==> src/rtl/dds_freq_meter.sv <==
// Frequency meter for an 8-bit DDS sample stream: counts hysteresis-qualified
// rising mid-scale crossings over a gate window and divides them into a tuning word.
module dds_freq_meter #(
  parameter int unsigned GATE_CYCLES = 1_000_000,
  parameter int unsigned HYST        = 4
) (
  input  logic        clk_i,
  input  logic        rst_i,
  input  logic [7:0]  data_i,
  input  logic        start_i,
  output logic        busy_o,
  output logic        valid_o,
  output logic [31:0] freq_o,
  output logic [15:0] count_o,
  output logic        err_o
);

  localparam logic [7:0]  ARM_LVL  = 8'(128 - HYST);
  localparam logic [7:0]  FIRE_LVL = 8'(128 + HYST);
  localparam logic [31:0] G_LAST   = 32'(GATE_CYCLES - 1);
  localparam logic [15:0] N_MAX    = 16'hFFFF;

  typedef enum logic [2:0] {
    S_IDLE, S_WAIT_FIRST, S_GATE, S_DIVIDE, S_DONE
  } state_e;

  state_e      state_q, state_d;
  logic [31:0] g_q, g_d;
  logic [15:0] n_q, n_d;
  logic [31:0] t_first_q, t_first_d;
  logic [31:0] t_last_q, t_last_d;
  logic        armed_q, armed_d;
  logic        err_q, err_d;
  logic [32:0] rem_q, rem_d;
  logic [31:0] div_q, div_d;
  logic [31:0] quo_q, quo_d;
  logic [4:0]  bit_q, bit_d;
  logic        busy_q, busy_d;
  logic        valid_q, valid_d;
  logic [31:0] freq_q, freq_d;
  logic [15:0] count_q, count_d;
  logic        res_err_q, res_err_d;

  logic        fire_c;
  logic        last_c;
  logic [33:0] rem_sh_c;

  always_comb begin
    state_d   = state_q;
    g_d       = g_q;
    n_d       = n_q;
    t_first_d = t_first_q;
    t_last_d  = t_last_q;
    armed_d   = armed_q;
    err_d     = err_q;
    rem_d     = rem_q;
    div_d     = div_q;
    quo_d     = quo_q;
    bit_d     = bit_q;
    busy_d    = busy_q;
    valid_d   = 1'b0;
    freq_d    = freq_q;
    count_d   = count_q;
    res_err_d = res_err_q;

    fire_c   = armed_q && (data_i >= FIRE_LVL);
    last_c   = (g_q == G_LAST);
    rem_sh_c = {rem_q, 1'b0};

    // Detector: a sample at or below the arm level re-arms even on a firing edge
    if (state_q == S_WAIT_FIRST || state_q == S_GATE) begin
      g_d = g_q + 32'd1;
      if (data_i <= ARM_LVL) armed_d = 1'b1;
      else if (fire_c)       armed_d = 1'b0;
    end

    case (state_q)
      S_IDLE: begin
        if (start_i) begin
          state_d   = S_WAIT_FIRST;
          g_d       = '0;
          n_d       = '0;
          t_first_d = '0;
          t_last_d  = '0;
          armed_d   = 1'b0;
          err_d     = 1'b0;
          busy_d    = 1'b1;
        end
      end
      S_WAIT_FIRST: begin
        if (fire_c) begin
          t_first_d = g_q;
          n_d       = 16'd1;
          state_d   = S_GATE;
        end
        if (last_c) begin
          state_d = S_DONE;
          err_d   = 1'b1;
        end
      end
      S_GATE: begin
        if (fire_c && (n_q != N_MAX)) begin
          n_d      = n_q + 16'd1;
          t_last_d = g_q;
        end
        if (last_c) begin
          if (n_d >= 16'd2) begin
            state_d = S_DIVIDE;
            div_d   = t_last_d - t_first_q;
            rem_d   = {17'd0, 16'(n_d - 16'd1)};
            quo_d   = '0;
            bit_d   = '0;
          end else begin
            state_d = S_DONE;
            err_d   = 1'b1;
          end
        end
      end
      S_DIVIDE: begin
        // Restoring division, one quotient bit per cycle, MSB first
        if (rem_sh_c >= {2'b00, div_q}) begin
          rem_d = 33'(rem_sh_c - {2'b00, div_q});
          quo_d = {quo_q[30:0], 1'b1};
        end else begin
          rem_d = 33'(rem_sh_c);
          quo_d = {quo_q[30:0], 1'b0};
        end
        bit_d = 5'(bit_q + 5'd1);
        if (bit_q == 5'd31) state_d = S_DONE;
      end
      S_DONE: begin
        freq_d    = err_q ? 32'd0 : quo_q;
        count_d   = n_q;
        res_err_d = err_q;
        valid_d   = 1'b1;
        busy_d    = 1'b0;
        state_d   = S_IDLE;
      end
      default: state_d = S_IDLE;
    endcase
  end

  always_ff @(posedge clk_i or posedge rst_i) begin
    if (rst_i) begin
      state_q   <= S_IDLE;
      g_q       <= '0;
      n_q       <= '0;
      t_first_q <= '0;
      t_last_q  <= '0;
      armed_q   <= 1'b0;
      err_q     <= 1'b0;
      rem_q     <= '0;
      div_q     <= '0;
      quo_q     <= '0;
      bit_q     <= '0;
      busy_q    <= 1'b0;
      valid_q   <= 1'b0;
      freq_q    <= '0;
      count_q   <= '0;
      res_err_q <= 1'b0;
    end else begin
      state_q   <= state_d;
      g_q       <= g_d;
      n_q       <= n_d;
      t_first_q <= t_first_d;
      t_last_q  <= t_last_d;
      armed_q   <= armed_d;
      err_q     <= err_d;
      rem_q     <= rem_d;
      div_q     <= div_d;
      quo_q     <= quo_d;
      bit_q     <= bit_d;
      busy_q    <= busy_d;
      valid_q   <= valid_d;
      freq_q    <= freq_d;
      count_q   <= count_d;
      res_err_q <= res_err_d;
    end
  end

  assign busy_o  = busy_q;
  assign valid_o = valid_q;
  assign freq_o  = freq_q;
  assign count_o = count_q;
  assign err_o   = res_err_q;

endmodule

==> config.mk <==
export PLATFORM = ihp-sg13g2
export DESIGN_NAME = dds_freq_meter
export DESIGN_NICKNAME = d
export VERILOG_FILES = /design/src/rtl/dds_freq_meter.sv
export SDC_FILE = /design/constraint.sdc
export NUM_CORES = 1
export LEC_CHECK = 0
export BUFFER_PORTS_ARGS = -buffer_cell sg13g2_buf_2
export CORE_UTILIZATION = 35
export CTS_CLUSTER_DIAMETER = 200
export CTS_CLUSTER_SIZE = 4
export DETAILED_ROUTE_END_ITERATION = 10
export SETUP_SLACK_MARGIN = 0.2
export SYNTH_ARGS = -nofsm -noshare
export SYNTH_HDL_FRONTEND = slang
export SYNTH_SLANG_ARGS = --single-unit
==> constraint.sdc <==
create_clock -name clk_i -period 6.5 [get_ports clk_i]
set_input_delay 0 -clock clk_i [delete_from_list [all_inputs] [get_ports clk_i]]
set_output_delay 0 -clock clk_i [all_outputs]
set_load 0.005 [all_outputs]
==> summary.md, run 1 <==
| Metric | Value |
|---|---|
| Status | `finished with violations` |
| Slowest CP cell | `nor4_1` |
| Largest net degree at the start of global routing | `17` |
| Horiz. Die Dim | `328 um` |
| Post-layout nets | `2035` |
| Vias in the first global route | `13400` |
| Data arrival, critical path | `4030 ps` |
| Diode count | `0` |
| Crit-path leading delay family | `simple AND/OR/NAND/NOR gates` |
| CTS tree | `done` |
| DR vias/cell | `6.46` |
| Global-route usage over all layers | `6.47%` |
| CTS root buffer | `buf_16` |
| Critical path required time | `6690 ps` |
| Synth Register Bits | `270` |
| Fmax | `260 MHz` |
| Setup TNS | `0 ps` |
| I/O Buffers | `61` |
| Setup Skew | `9.62 ps` |
| Global-route wire length before repair | `86100 um` |
| Buffers and inverters on the worst path | `1` |
| Hold slack | `55.8 ps` |
| Layout fillers | `5118` |
| Placed instance area | `29100 um^2` |
| FP Rows | `77` |
| Sequential area share after synthesis | `44.1%` |
| Sink Count | `270` |
| Design area | `33500 um^2` |
| Min-delay src | `data_i[4]` |
| CORE AREA | `85100 um^2` |
| Most common cell after layout, fill and taps aside | `dfrbpq_1` |
| Syn Area/Cell | `15.2 um^2` |
| Failing checks | `fanout limit` |
| CP Max Fanout | `8` |
| DRT iter0 DRCs | `519` |
| Post-route ant nets | `0` |
| Wl on Metal2 | `28200 um` |
| Fin crit period | `3840 ps` |
| Area grow syn2layout | `11.9%` |
| Fin crit share | `59.1%` |
| Worst path cell trace | `nand4_1 -> nor4_1 -> nor2_1 -> buf_1 -> mux2_1 -> a21o_1 -> nor4_1 -> o21ai_1 -> a21oi_2 -> nor3_1 -> nor3_2 -> a221oi_1 -> nor3_2 -> a21oi_1 -> o21ai_1 -> a21o_1 -> nand3_1` |
| Max Buffers Root-to-Sink | `3` |
| CP Launch Type | `flop` |
| Worst setup path class | `reg -> reg` |
| Clock slew seen by the registers of the worst setup and hold paths | `20 ps` |
| Synthesized Nets | `1983` |
| Max-fanout violation count | `1` |
| Multi-input gate area in the final layout | `13300 um^2` |
| Max_cap viols | `0` |
| Leak | `3470 nW` |
| DR pass1 iterations | `4` |
| Antenna violations before repair | `0` |
| Actual slew at the worst max-slew pin | `842 ps` |
| Wire per inst | `26.2 um` |
| HP Class | `in -> reg` |
| Critical path endpoint category | `flop` |
| Slew HR | `66.4%` |
| RSZ-0062 raised after global routing | `false` |
| Residual DRC | `0` |
| VDD IR max | `6900 uV` |
| Mapped Cells | `1972` |
| Worst setup path start | `n_q[2]$_DFFE_PP0P_` |
| Synth warn | `1` |
| Final setup fails | `0` |
| Via count | `13200` |
| Critical path's largest stage delay | `730 ps` |
| IO Pins | `62` |
| Hpwl dp | `39700 um` |
| Final Hold Vio Count | `0` |
| Max H-tree Level | `4` |
| Routed wl Metal3 | `23800 um` |
| CTS buffer count | `85` |
| WL Metal4 | `1250 um` |
| Total power | `8.40 mW` |
| Initial Util | `35.2%` |
| Share of cells above drive strength 1 | `10.0%` |
| Sequential cell area | `13200 um^2` |
| Setup repair bufs after CTS | `0` |
| GP Congestion | `0.474` |
| Max Slew Vio Count | `0` |
| Num tapcells | `0` |
| Total wire length | `53200 um` |
| Die Y | `328 um` |
| Total grt overflow | `0` |
| Die area | `107000 um^2` |
| Unique masters post-synth | `43` |
| Worst-Skew Late Latency | `320 ps` |
| Synth Cell Area | `30000 um^2` |
| R2R Path Start | `n_q[2]$_DFFE_PP0P_` |
| Pwr Density | `250 nW/um^2` |
| Most frequent cells in the layout | `270 x dfrbpq_1, 188 x o21ai_1, 163 x buf_1` |
metal layers:
metal	track usage (%)	up-vias	part of all wire, %
Metal5	0	-	0.019
Metal2	15.5	6020	53
Metal3	10.7	263	45
Metal4	0.0553	2	2.3
Metal1	-	6865	-
through the flow:
stage | utilization, % | setup WS [ps] | std cells
after floorplan | - | 1730 | 1972
after global placement | 34.2 | 2820 | 1935
after detailed placement | 34.2 | 2630 | 1935
after CTS | 39.4 | 2600 | 2035
after global routing | 39.4 | 2200 | 2035
final | 39.4 | 2660 | 2035
state kept, by name, summed over array words and instances (netlist names), 16 cells and up:
name,flops
rem_q,33
div_q,32
freq_o,32
g_q,32
quo_q,32
t_first_q,32
t_last_q,32
count_o,16
n_q,16
where the power goes:
| part | switching (mW) | internal (mW) | total (mW) |
|---|---|---|---|
| Clock | 0.735 | 2.16 | 2.89 |
| Sequential | 0.227 | 2.83 | 3.06 |
| Combinational | 1.45 | 0.997 | 2.44 |
| Total | 2.41 | 5.99 | 8.40 |
kinds of logic (layout without fill, tap and decap cells):
logic type	count (synthesis)	after routing	synth area share, %
simple gates	653	653	19.3
compound gates	441	441	15.2
buf+inv	413	476	11.4
flops	270	270	44.1
xor+xnor	164	164	7.94
mux	31	31	1.94
cell usage after synthesis (all sizes together):
| master | count | share of area (%) |
|---|---|---|
| mux4 | 1 | 0.13 |
| nand3 | 89 | 2.7 |
| inv | 152 | 2.8 |
| nand2b | 52 | 1.6 |
| dlygate4sd2 | 2 | 0.097 |
| or4 | 6 | 0.30 |
| a21o | 55 | 2.3 |
| mux2 | 30 | 1.8 |
| or3 | 10 | 0.44 |
| dfrbpq | 270 | 44 |
| nor4 | 18 | 0.69 |
| a22oi | 69 | 2.5 |
| or2 | 20 | 0.62 |
| buf | 259 | 8.6 |
| nand3b | 13 | 0.55 |
| nor3 | 56 | 1.8 |
| and3 | 12 | 0.51 |
| and4 | 6 | 0.29 |
| nand2 | 129 | 3.1 |
| a21oi | 98 | 3.2 |
| a221oi | 31 | 1.5 |
| nor2b | 37 | 1.1 |
| xor2 | 46 | 2.2 |
| nand4 | 19 | 0.69 |
| and2 | 30 | 0.91 |
| xnor2 | 118 | 5.7 |
| nor2 | 156 | 4.0 |
| o21ai | 188 | 5.7 |
worst register-to-register path: stages, from the launching register on:
cell      delay (ps)
dfrbpq_1         260
nand4_1          250
nor4_1           730
nor2_1           330
buf_1            220
mux2_1           240
a21o_1           160
nor4_1           130
o21ai_1           90
a21oi_2          120
nor3_1            80
nor3_2           210
a221oi_1         100
nor3_2           190
a21oi_1          130
o21ai_1          230
a21o_1           170
nand3_1           80
final timing paths:
kind	end	slack, ps	cells after the start
worst max-delay path	div_q[29]$_DFFE_PP0P_	2660	17
worst min-delay path	armed_q$_DFF_PP0_	60	6
worst max register to register	div_q[29]$_DFFE_PP0P_	2660	17
worst min register to register	count_o[15]$_DFFE_PP0P_	280	2
max in group asynchronous	freq_o[4]$_DFFE_PP0P_	4930	8
min in group asynchronous	div_q[4]$_DFFE_PP0P_	110	2
layout make-up:
class                      count  area share, %
clock inverter                 1         0.0216
clock buffer                  97           13.1
inverter                     152           2.48
multi-input combinational   1289           39.7
timing repair buffer         226           5.27
sequential                   270           39.4
timing repair:
| action | 4_1_cts | 5_1_grt |
|---|---|---|
| resized for setup | 0 | 0 |
| hold endpoints to repair | 2 | 0 |
| hold buffers | 2 | 0 |
Power figures use the tool's default switching activity.
==> inputs of run 2 (changes only) <==
clock period = 3.8 ns   (was 6.5 ns; I/O delays follow)
==> run 2 against run 1 <==
  * The run still ends with fanout limit unresolved
  * Die area stayed put
  * Cell count rose by 0.84%
  * Critical path depth is 1 higher
  * Sequential share of layout area down 0.18 points
  * Utilization is 0.19 points higher
  * Largest cell class unchanged
  * Non-clock buffer count up 17
  * Routed wire length increased by 2.4%
  * Critical endpoint is now div_q[23]$_DFFE_PP0P_
==> summary.md, run 2 (same netlist as run 1, synthesis figures left out) <==
| Metric | Value |
|---|---|
| Setup TNS | `0 ps (unchanged)` |
| Wire per inst | `26.6 um (was 26.2 um)` |
| Worst path cell trace | `nand4_1 -> or4_1 -> buf_1 -> buf_1 -> and3_1 -> a21oi_2 -> xnor2_1 -> or3_1 -> nor4_1 -> a21oi_2 -> nor3_2 -> nor2_1 -> o21ai_1 -> nand2_1 -> a21oi_1 -> o21ai_1 -> xnor2_1 -> o21ai_1 (was nand4_1 -> nor4_1 -> nor2_1 -> buf_1 -> mux2_1 -> a21o_1 -> nor4_1 -> o21ai_1 -> a21oi_2 -> nor3_1 -> nor3_2 -> a221oi_1 -> nor3_2 -> a21oi_1 -> o21ai_1 -> a21o_1 -> nand3_1)` |
| CORE AREA | `85100 um^2 (unchanged)` |
| Critical path required time | `3990 ps (was 6690 ps)` |
| Pwr Density | `428 nW/um^2 (was 250 nW/um^2)` |
| Total power | `14.4 mW (was 8.40 mW)` |
| Critical R2R Capture | `div_q[23]$_DFFE_PP0P_ (was div_q[29]$_DFFE_PP0P_)` |
| Hold Path Sink | `armed_q$_DFF_PP0_ (unchanged)` |
| Initial Util | `35.2% (unchanged)` |
| Worst setup path class | `reg -> reg (unchanged)` |
| Clock slew seen by the registers of the worst setup and hold paths | `20 ps (about the same)` |
| CTS root buffer | `buf_16 (unchanged)` |
| Combinational power share | `29.3% (was 29.1%)` |
| FF-to-FF setup slack | `520 ps (was 2660 ps)` |
| Die Y | `328 um (unchanged)` |
| Fin crit period | `3280 ps (was 3840 ps)` |
| HP Class | `in -> reg (unchanged)` |
| Status | `finished with violations (unchanged)` |
| Most common cell after layout, fill and taps aside | `dfrbpq_1 (unchanged)` |
| CP Launch Type | `flop (unchanged)` |
| GP Congestion | `0.464 (was 0.474)` |
| Max-fanout violation count | `1 (unchanged)` |
| Clk pwr share | `34.3% (was 34.5%)` |
| Sink Count | `270 (unchanged)` |
| Fin crit share | `86.4% (was 59.1%)` |
| Residual DRC | `0 (unchanged)` |
| Buffers and inverters on the worst path | `2 (was 1)` |
| Largest register by flop count | `rem_q (unchanged)` |
| Slowest CP cell | `or4_1 (was nor4_1)` |
| Fmax | `305 MHz (was 260 MHz)` |
| Max Slew Vio Count | `0 (unchanged)` |
| RSZ-0062 raised after global routing | `false (unchanged)` |
| Final setup fails | `0 (unchanged)` |
| Flop pwr share | `36.4% (about the same)` |
| Post-route ant nets | `0 (unchanged)` |
| Crit-path leading delay family | `simple AND/OR/NAND/NOR gates (unchanged)` |
| CTS buffer count | `85 (unchanged)` |
| Diode count | `0 (unchanged)` |
| Max_cap viols | `0 (unchanged)` |
| I/O Buffers | `61 (unchanged)` |
| Critical path's largest stage delay | `290 ps (was 730 ps)` |
| Largest register FFs | `33 (unchanged)` |
| Max Buffers Root-to-Sink | `3 (unchanged)` |
| Net switching power | `4.16 mW (was 2.41 mW)` |
| Critical path endpoint category | `flop (unchanged)` |
| R2R Path Start | `n_q[8]$_DFFE_PP0P_ (was n_q[2]$_DFFE_PP0P_)` |
| Final Hold Vio Count | `0 (unchanged)` |
| Min-delay src | `data_i[4] (unchanged)` |
| Total wire length | `54500 um (was 53200 um)` |
| Global-route usage over all layers | `6.64% (was 6.47%)` |
| Most frequent cells in the layout | `270 x dfrbpq_1, 188 x o21ai_1, 174 x buf_1 (was 270 x dfrbpq_1, 188 x o21ai_1, 163 x buf_1)` |
| IO Pins | `62 (unchanged)` |
| Via count | `13300 (was 13200)` |
| Die area | `107000 um^2 (unchanged)` |
| DRT iter0 DRCs | `581 (was 519)` |
| VDD IR max | `12900 uV (was 6900 uV)` |
| Num tapcells | `0 (unchanged)` |
| Failing checks | `fanout limit (unchanged)` |
| Share of cells above drive strength 1 | `10.2% (was 10.0%)` |
| Hpwl dp | `40800 um (was 39700 um)` |
| Layout fillers | `5147 (was 5118)` |
| Post-layout nets | `2052 (was 2035)` |
| DR vias/cell | `6.48 (was 6.46)` |
| Slew HR | `73.9% (was 66.4%)` |
| WHS Path Cells | `6 (unchanged)` |
| R2R cell count | `18 (was 17)` |
| Setup Skew | `8.01 ps (was 9.62 ps)` |
| Global-route wire length before repair | `87900 um (was 86100 um)` |
| Worst-Skew Late Latency | `320 ps (about the same)` |
| Max H-tree Level | `4 (unchanged)` |
| Vias in the first global route | `13600 (was 13400)` |
| Horiz. Die Dim | `328 um (unchanged)` |
| Antenna violations before repair | `0 (unchanged)` |
| Data arrival, critical path | `3470 ps (was 4030 ps)` |
| Sw Share | `28.9% (was 28.7%)` |
| FP Rows | `77 (unchanged)` |
| CP Max Fanout | `8 (unchanged)` |
| Largest net degree at the start of global routing | `17 (unchanged)` |
| Total grt overflow | `0 (unchanged)` |
| Actual slew at the worst max-slew pin | `655 ps (was 842 ps)` |
| Crit-path most repeated cell | `o21ai_1` |
| Pint | `10.3 mW (was 5.99 mW)` |
| Area grow syn2layout | `12.5% (was 11.9%)` |
| Leak | `3450 nW (was 3470 nW)` |
| Dpl cells | `1948 (was 1935)` |
| Final non-filler cell total | `2052 (was 2035)` |
| CTS tree | `done (unchanged)` |
| DR pass1 iterations | `5 (was 4)` |
[run 2: cell count changes in the layout (fill, tap and decap cells not counted)]
cell,before,now
inv_1,150,149
buf_1,163,174
dlygate4sd3_1,2,3
inv_2,3,4
buf_8,0,1
buf_2,61,65
[run 2: how the worst max path moves through the flow]
stage | from | endpoint | depth (start not counted)
finish | n_q[8]$_DFFE_PP0P_ | div_q[23]$_DFFE_PP0P_ | 18
global route | n_q[8]$_DFFE_PP0P_ | div_q[29]$_DFFE_PP0P_ | 18
CTS | rem_q[3]$_DFFE_PP0P_ | rem_q[2]$_DFFE_PP0P_ | 18
detailed placement | rem_q[3]$_DFFE_PP0P_ | rem_q[5]$_DFFE_PP0P_ | 18
global placement | rem_q[3]$_DFFE_PP0P_ | rem_q[7]$_DFFE_PP0P_ | 18
floorplan | n_q[2]$_DFFE_PP0P_ | div_q[31]$_DFFE_PP0P_ | 23
[run 2: final cells by class]
type	count	area, um^2	area share [%]
multi-input cells	1289	13300	39.5
flip-flops and latches	270	13200	39.2
clock buffers	97	4400	13.1
repair buffers	243	1930	5.71
inverters	152	833	2.47
clock inverters	1	7.26	0.0215
[run 2: worst reg2reg max path, delay by kind of cell, from the launching register on]
kind,cells,stage delay (ps)
simple gates,8,1500
compound gates,6,800
buf+inv,2,360
flops,1,260
xor+xnor,2,250
[run 2: what timing repair did]
action	CTS	global route
hold buffers	3	0
setup endpoints to repair	0	20
endpoints found under the hold margin	3	0
setup buffers	0	3
gates resized for setup	0	0
[run 2: through the flow]
stage / hold WS, ps / worst slack, ps / utilization [%] / instance area [um^2]
floorplan: 134 / 1050 / - / 30000
global placement: 225 / 607 / 34.3 / 29200
detailed placement: 223 / 458 / 34.3 / 29200
CTS: 10.2 / 457 / 39.6 / 33700
global route: 40.6 / 221 / 39.6 / 33700
finish: 51.3 / 517 / 39.6 / 33700
[run 2: per-layer routing]
metal / wire, um / up-vias / global-route usage [%]
Metal5: 0 / - / 0
Metal4: 1300 / 0 / 0.0395
Metal3: 24500 / 282 / 11.0
Metal2: 28700 / 6136 / 16.0
Metal1: - / 6887 / -
[run 2: power groups by stage]
| stage | logic [mW] | registers [mW] | clock network [mW] |
|---|---|---|---|
| after floorplan | 3.67 | 5.05 | 0 |
| after global placement | 4.06 | 5.25 | 0 |
| after detailed placement | 4.19 | 5.27 | 0 |
| after CTS | 4.22 | 5.25 | 4.97 |
| after global routing | 4.70 | 5.32 | 5.10 |
| final | 4.22 | 5.25 | 4.95 |
==> inputs of run 3 (changes only) <==
CTS_CLUSTER_SIZE = 5   (was 4)
RECOVER_POWER = 25   (was unset)
==> run 3 against run 2 <==
  * Register-to-register slack improved by 40 ps
  * Largest cell class unchanged
  * Global-route usage fell by 0.17 points
  * Combinational power fell by 1%
  * Critical endpoint is now rem_q[21]$_DFFE_PP0P_
  * Power fell by 11%
  * The run now ends clean
  * Largest power group unchanged
==> summary.md, run 3 (same netlist as run 1, synthesis figures left out) <==
| Metric | Value |
|---|---|
| Status | `finished clean (was finished with violations)` |
| Max_cap viols | `0 (unchanged)` |
| Pint | `9.01 mW (was 10.3 mW)` |
| CTS root buffer | `buf_16 (unchanged)` |
| Final Hold Vio Count | `0 (unchanged)` |
| HP Class | `in -> reg (unchanged)` |
| Flop pwr share | `40.7% (was 36.4%)` |
| Multi-input gate area in the final layout | `13300 um^2 (unchanged)` |
| Routed wl Metal3 | `24000 um (was 24500 um)` |
| DRT iter0 DRCs | `559 (was 581)` |
| Final non-filler cell total | `2019 (was 2052)` |
| Max H-tree Level | `3 (was 4)` |
| Post-CTS Resized | `0 (unchanged)` |
| Vias in the first global route | `13300 (was 13600)` |
| Fin crit period | `3250 ps (was 3280 ps)` |
| Wl on Metal2 | `28200 um (was 28700 um)` |
| Sw Share | `30.1% (was 28.9%)` |
| Initial Util | `35.2% (unchanged)` |
| Largest register by flop count | `rem_q (unchanged)` |
| Fmax | `308 MHz (was 305 MHz)` |
| RSZ-0062 raised after global routing | `false (unchanged)` |
| Area grow syn2layout | `7.28% (was 12.5%)` |
| DR vias/cell | `6.46 (was 6.48)` |
| Diode count | `0 (unchanged)` |
| CTS buffer count | `63 (was 85)` |
| Critical path required time | `3950 ps (was 3990 ps)` |
| Total grt overflow | `0 (unchanged)` |
| CP Launch Type | `flop (unchanged)` |
| Sink Count | `270 (unchanged)` |
| Pwr Density | `401 nW/um^2 (was 428 nW/um^2)` |
| Data arrival, critical path | `3390 ps (was 3470 ps)` |
| Hpwl dp | `40800 um (unchanged)` |
| Slew HR | `74.5% (was 73.9%)` |
| Max Buffers Root-to-Sink | `3 (unchanged)` |
| CP Max Fanout | `8 (unchanged)` |
| Setup Skew | `6.82 ps (was 8.01 ps)` |
| Die area | `107000 um^2 (unchanged)` |
| Largest register FFs | `33 (unchanged)` |
| Total wire length | `53200 um (was 54500 um)` |
| CTS tree | `done (unchanged)` |
| Post-route ant nets | `0 (unchanged)` |
| Critical R2R Capture | `rem_q[21]$_DFFE_PP0P_ (was div_q[23]$_DFFE_PP0P_)` |
| Die Y | `328 um (unchanged)` |
| FF-to-FF setup slack | `550 ps (was 520 ps)` |
| R2R cell count | `18 (unchanged)` |
| Via count | `13000 (was 13300)` |
| Wire per inst | `26.3 um (was 26.6 um)` |
| Most common cell after layout, fill and taps aside | `dfrbpq_1 (unchanged)` |
| Share of cells above drive strength 1 | `6.19% (was 10.2%)` |
| Leak | `3500 nW (was 3450 nW)` |
| Worst setup path class | `reg -> reg (unchanged)` |
| Largest net degree at the start of global routing | `9 (was 17)` |
| IO Pins | `62 (unchanged)` |
| Horiz. Die Dim | `328 um (unchanged)` |
| Most frequent cells in the layout | `270 x dfrbpq_1, 225 x buf_1, 188 x o21ai_1 (was 270 x dfrbpq_1, 188 x o21ai_1, 174 x buf_1)` |
| Setup TNS | `0 ps (unchanged)` |
| CP endpoint | `rem_q[21]$_DFFE_PP0P_ (was div_q[23]$_DFFE_PP0P_)` |
| Clock slew seen by the registers of the worst setup and hold paths | `20 ps (about the same)` |
| Actual slew at the worst max-slew pin | `639 ps (was 655 ps)` |
| DR pass1 iterations | `5 (unchanged)` |
| Post-layout nets | `2030 (was 2052)` |
| Final setup fails | `0 (unchanged)` |
| Fin crit share | `85.4% (was 86.4%)` |
| Num tapcells | `0 (unchanged)` |
| Critical path endpoint category | `flop (unchanged)` |
| VDD IR max | `9510 uV (was 12900 uV)` |
| Max Slew Vio Count | `0 (unchanged)` |
| Combinational power share | `32.3% (was 29.3%)` |
| Net switching power | `3.88 mW (was 4.16 mW)` |
| Global-route usage over all layers | `6.47% (was 6.64%)` |
| Worst setup path start | `div_q[1]$_DFFE_PP0P_ (was n_q[8]$_DFFE_PP0P_)` |
| Global-route wire length before repair | `86100 um (was 87900 um)` |
| Layout fillers | `5274 (was 5147)` |
| Sequential cell area | `13200 um^2 (unchanged)` |
| GP Congestion | `0.464 (unchanged)` |
| Dpl cells | `1948 (unchanged)` |
| Highest metal used | `Metal4 (unchanged)` |
| Clk pwr share | `27.1% (was 34.3%)` |
| I/O Buffers | `61 (unchanged)` |
| Max-fanout violation count | `0 (was 1)` |
| FP Rows | `77 (unchanged)` |
| Total power | `12.9 mW (was 14.4 mW)` |
| CORE AREA | `85100 um^2 (unchanged)` |
| R2R Path Start | `div_q[1]$_DFFE_PP0P_ (was n_q[8]$_DFFE_PP0P_)` |
| Worst-Skew Late Latency | `280 ps (was 320 ps)` |
| Antenna violations before repair | `0 (unchanged)` |
| WL Metal4 | `971 um (was 1300 um)` |
| Residual DRC | `0 (unchanged)` |
==> run 3: cell types whose count changed in the layout (fill, tap and decap cells not counted), sizes merged <==
cell	change
buf	-32
inv	-1
==> run 3: repair_timing <==
item / in CTS / in global routing
hold buffers: 3 / 0
endpoints found under the setup margin: 0 / 17
setup buffers: 0 / 3
hold endpoints to repair: 3 / 0
==> run 3: critical path: stages, from the launching register on <==
cell and delay (ps):
dfrbpq_1 210, nand2b_1 110, nand4_1 170, a221oi_1 290, nand3b_1 170, a21oi_2 80, a221oi_1 220, a221oi_1 180
a221oi_1 260, or4_2 180, nand4_1 130, nand4_1 120, a221oi_1 130, nor2_2 150, buf_2 170, buf_1 240
nor2_2 80, xnor2_1 100, o21ai_1 90
==> run 3: power by group through the flow <==
stage          Combinational (mW)  Clock, mW  Sequential [mW]
5_1_grt                      4.65       3.63             5.31
2_1_floorplan                3.67          0             5.05
4_1_cts                      4.21       3.51             5.25
3_3_place_gp                 4.06          0             5.25
6_report                     4.16       3.49             5.24
3_5_place_dp                 4.19          0             5.27
==> run 3: metrics by stage <==
| stage | worst slack (ps) | area, um^2 | hold slack [ps] | utilization, % |
|---|---|---|---|---|
| 3_5_place_dp | 458 | 29200 | 223 | 34.3 |
| 3_3_place_gp | 607 | 29200 | 225 | 34.3 |
| 2_1_floorplan | 1050 | 30000 | 134 | - |
| 5_1_grt | 228 | 32200 | 70.6 | 37.8 |
| 6_report | 555 | 32200 | 85.1 | 37.8 |
| 4_1_cts | 448 | 32200 | 38.9 | 37.9 |
==> run 3: how the worst min path moves through the flow <==
stage                                 start  cells past startpoint  slack [ps]                endpoint
after floorplan                     start_i                      2         130  state_q[0]$_DFFE_PP0P_
after global placement    valid_o$_DFF_PP0_                      1         230                 valid_o
after detailed placement  valid_o$_DFF_PP0_                      1         220                 valid_o
after CTS                         data_i[4]                      6          40       armed_q$_DFF_PP0_
after global routing              data_i[4]                      6          70       armed_q$_DFF_PP0_
final                             data_i[4]                      6          90       armed_q$_DFF_PP0_
==> run 3: metal layers <==
metal   GRT usage [%]  vias up
Metal1              -     6830
Metal3           10.7      239
Metal5              0        -
Metal2           15.6     5979
Metal4        0.00791        0
==> run 3: final cells by class <==
cell class / count / area share, %
clock buffer: 65 / 9.17
inverter: 152 / 2.58
multi-input combinational: 1289 / 41.4
timing repair buffer: 243 / 5.70
sequential: 270 / 41.1
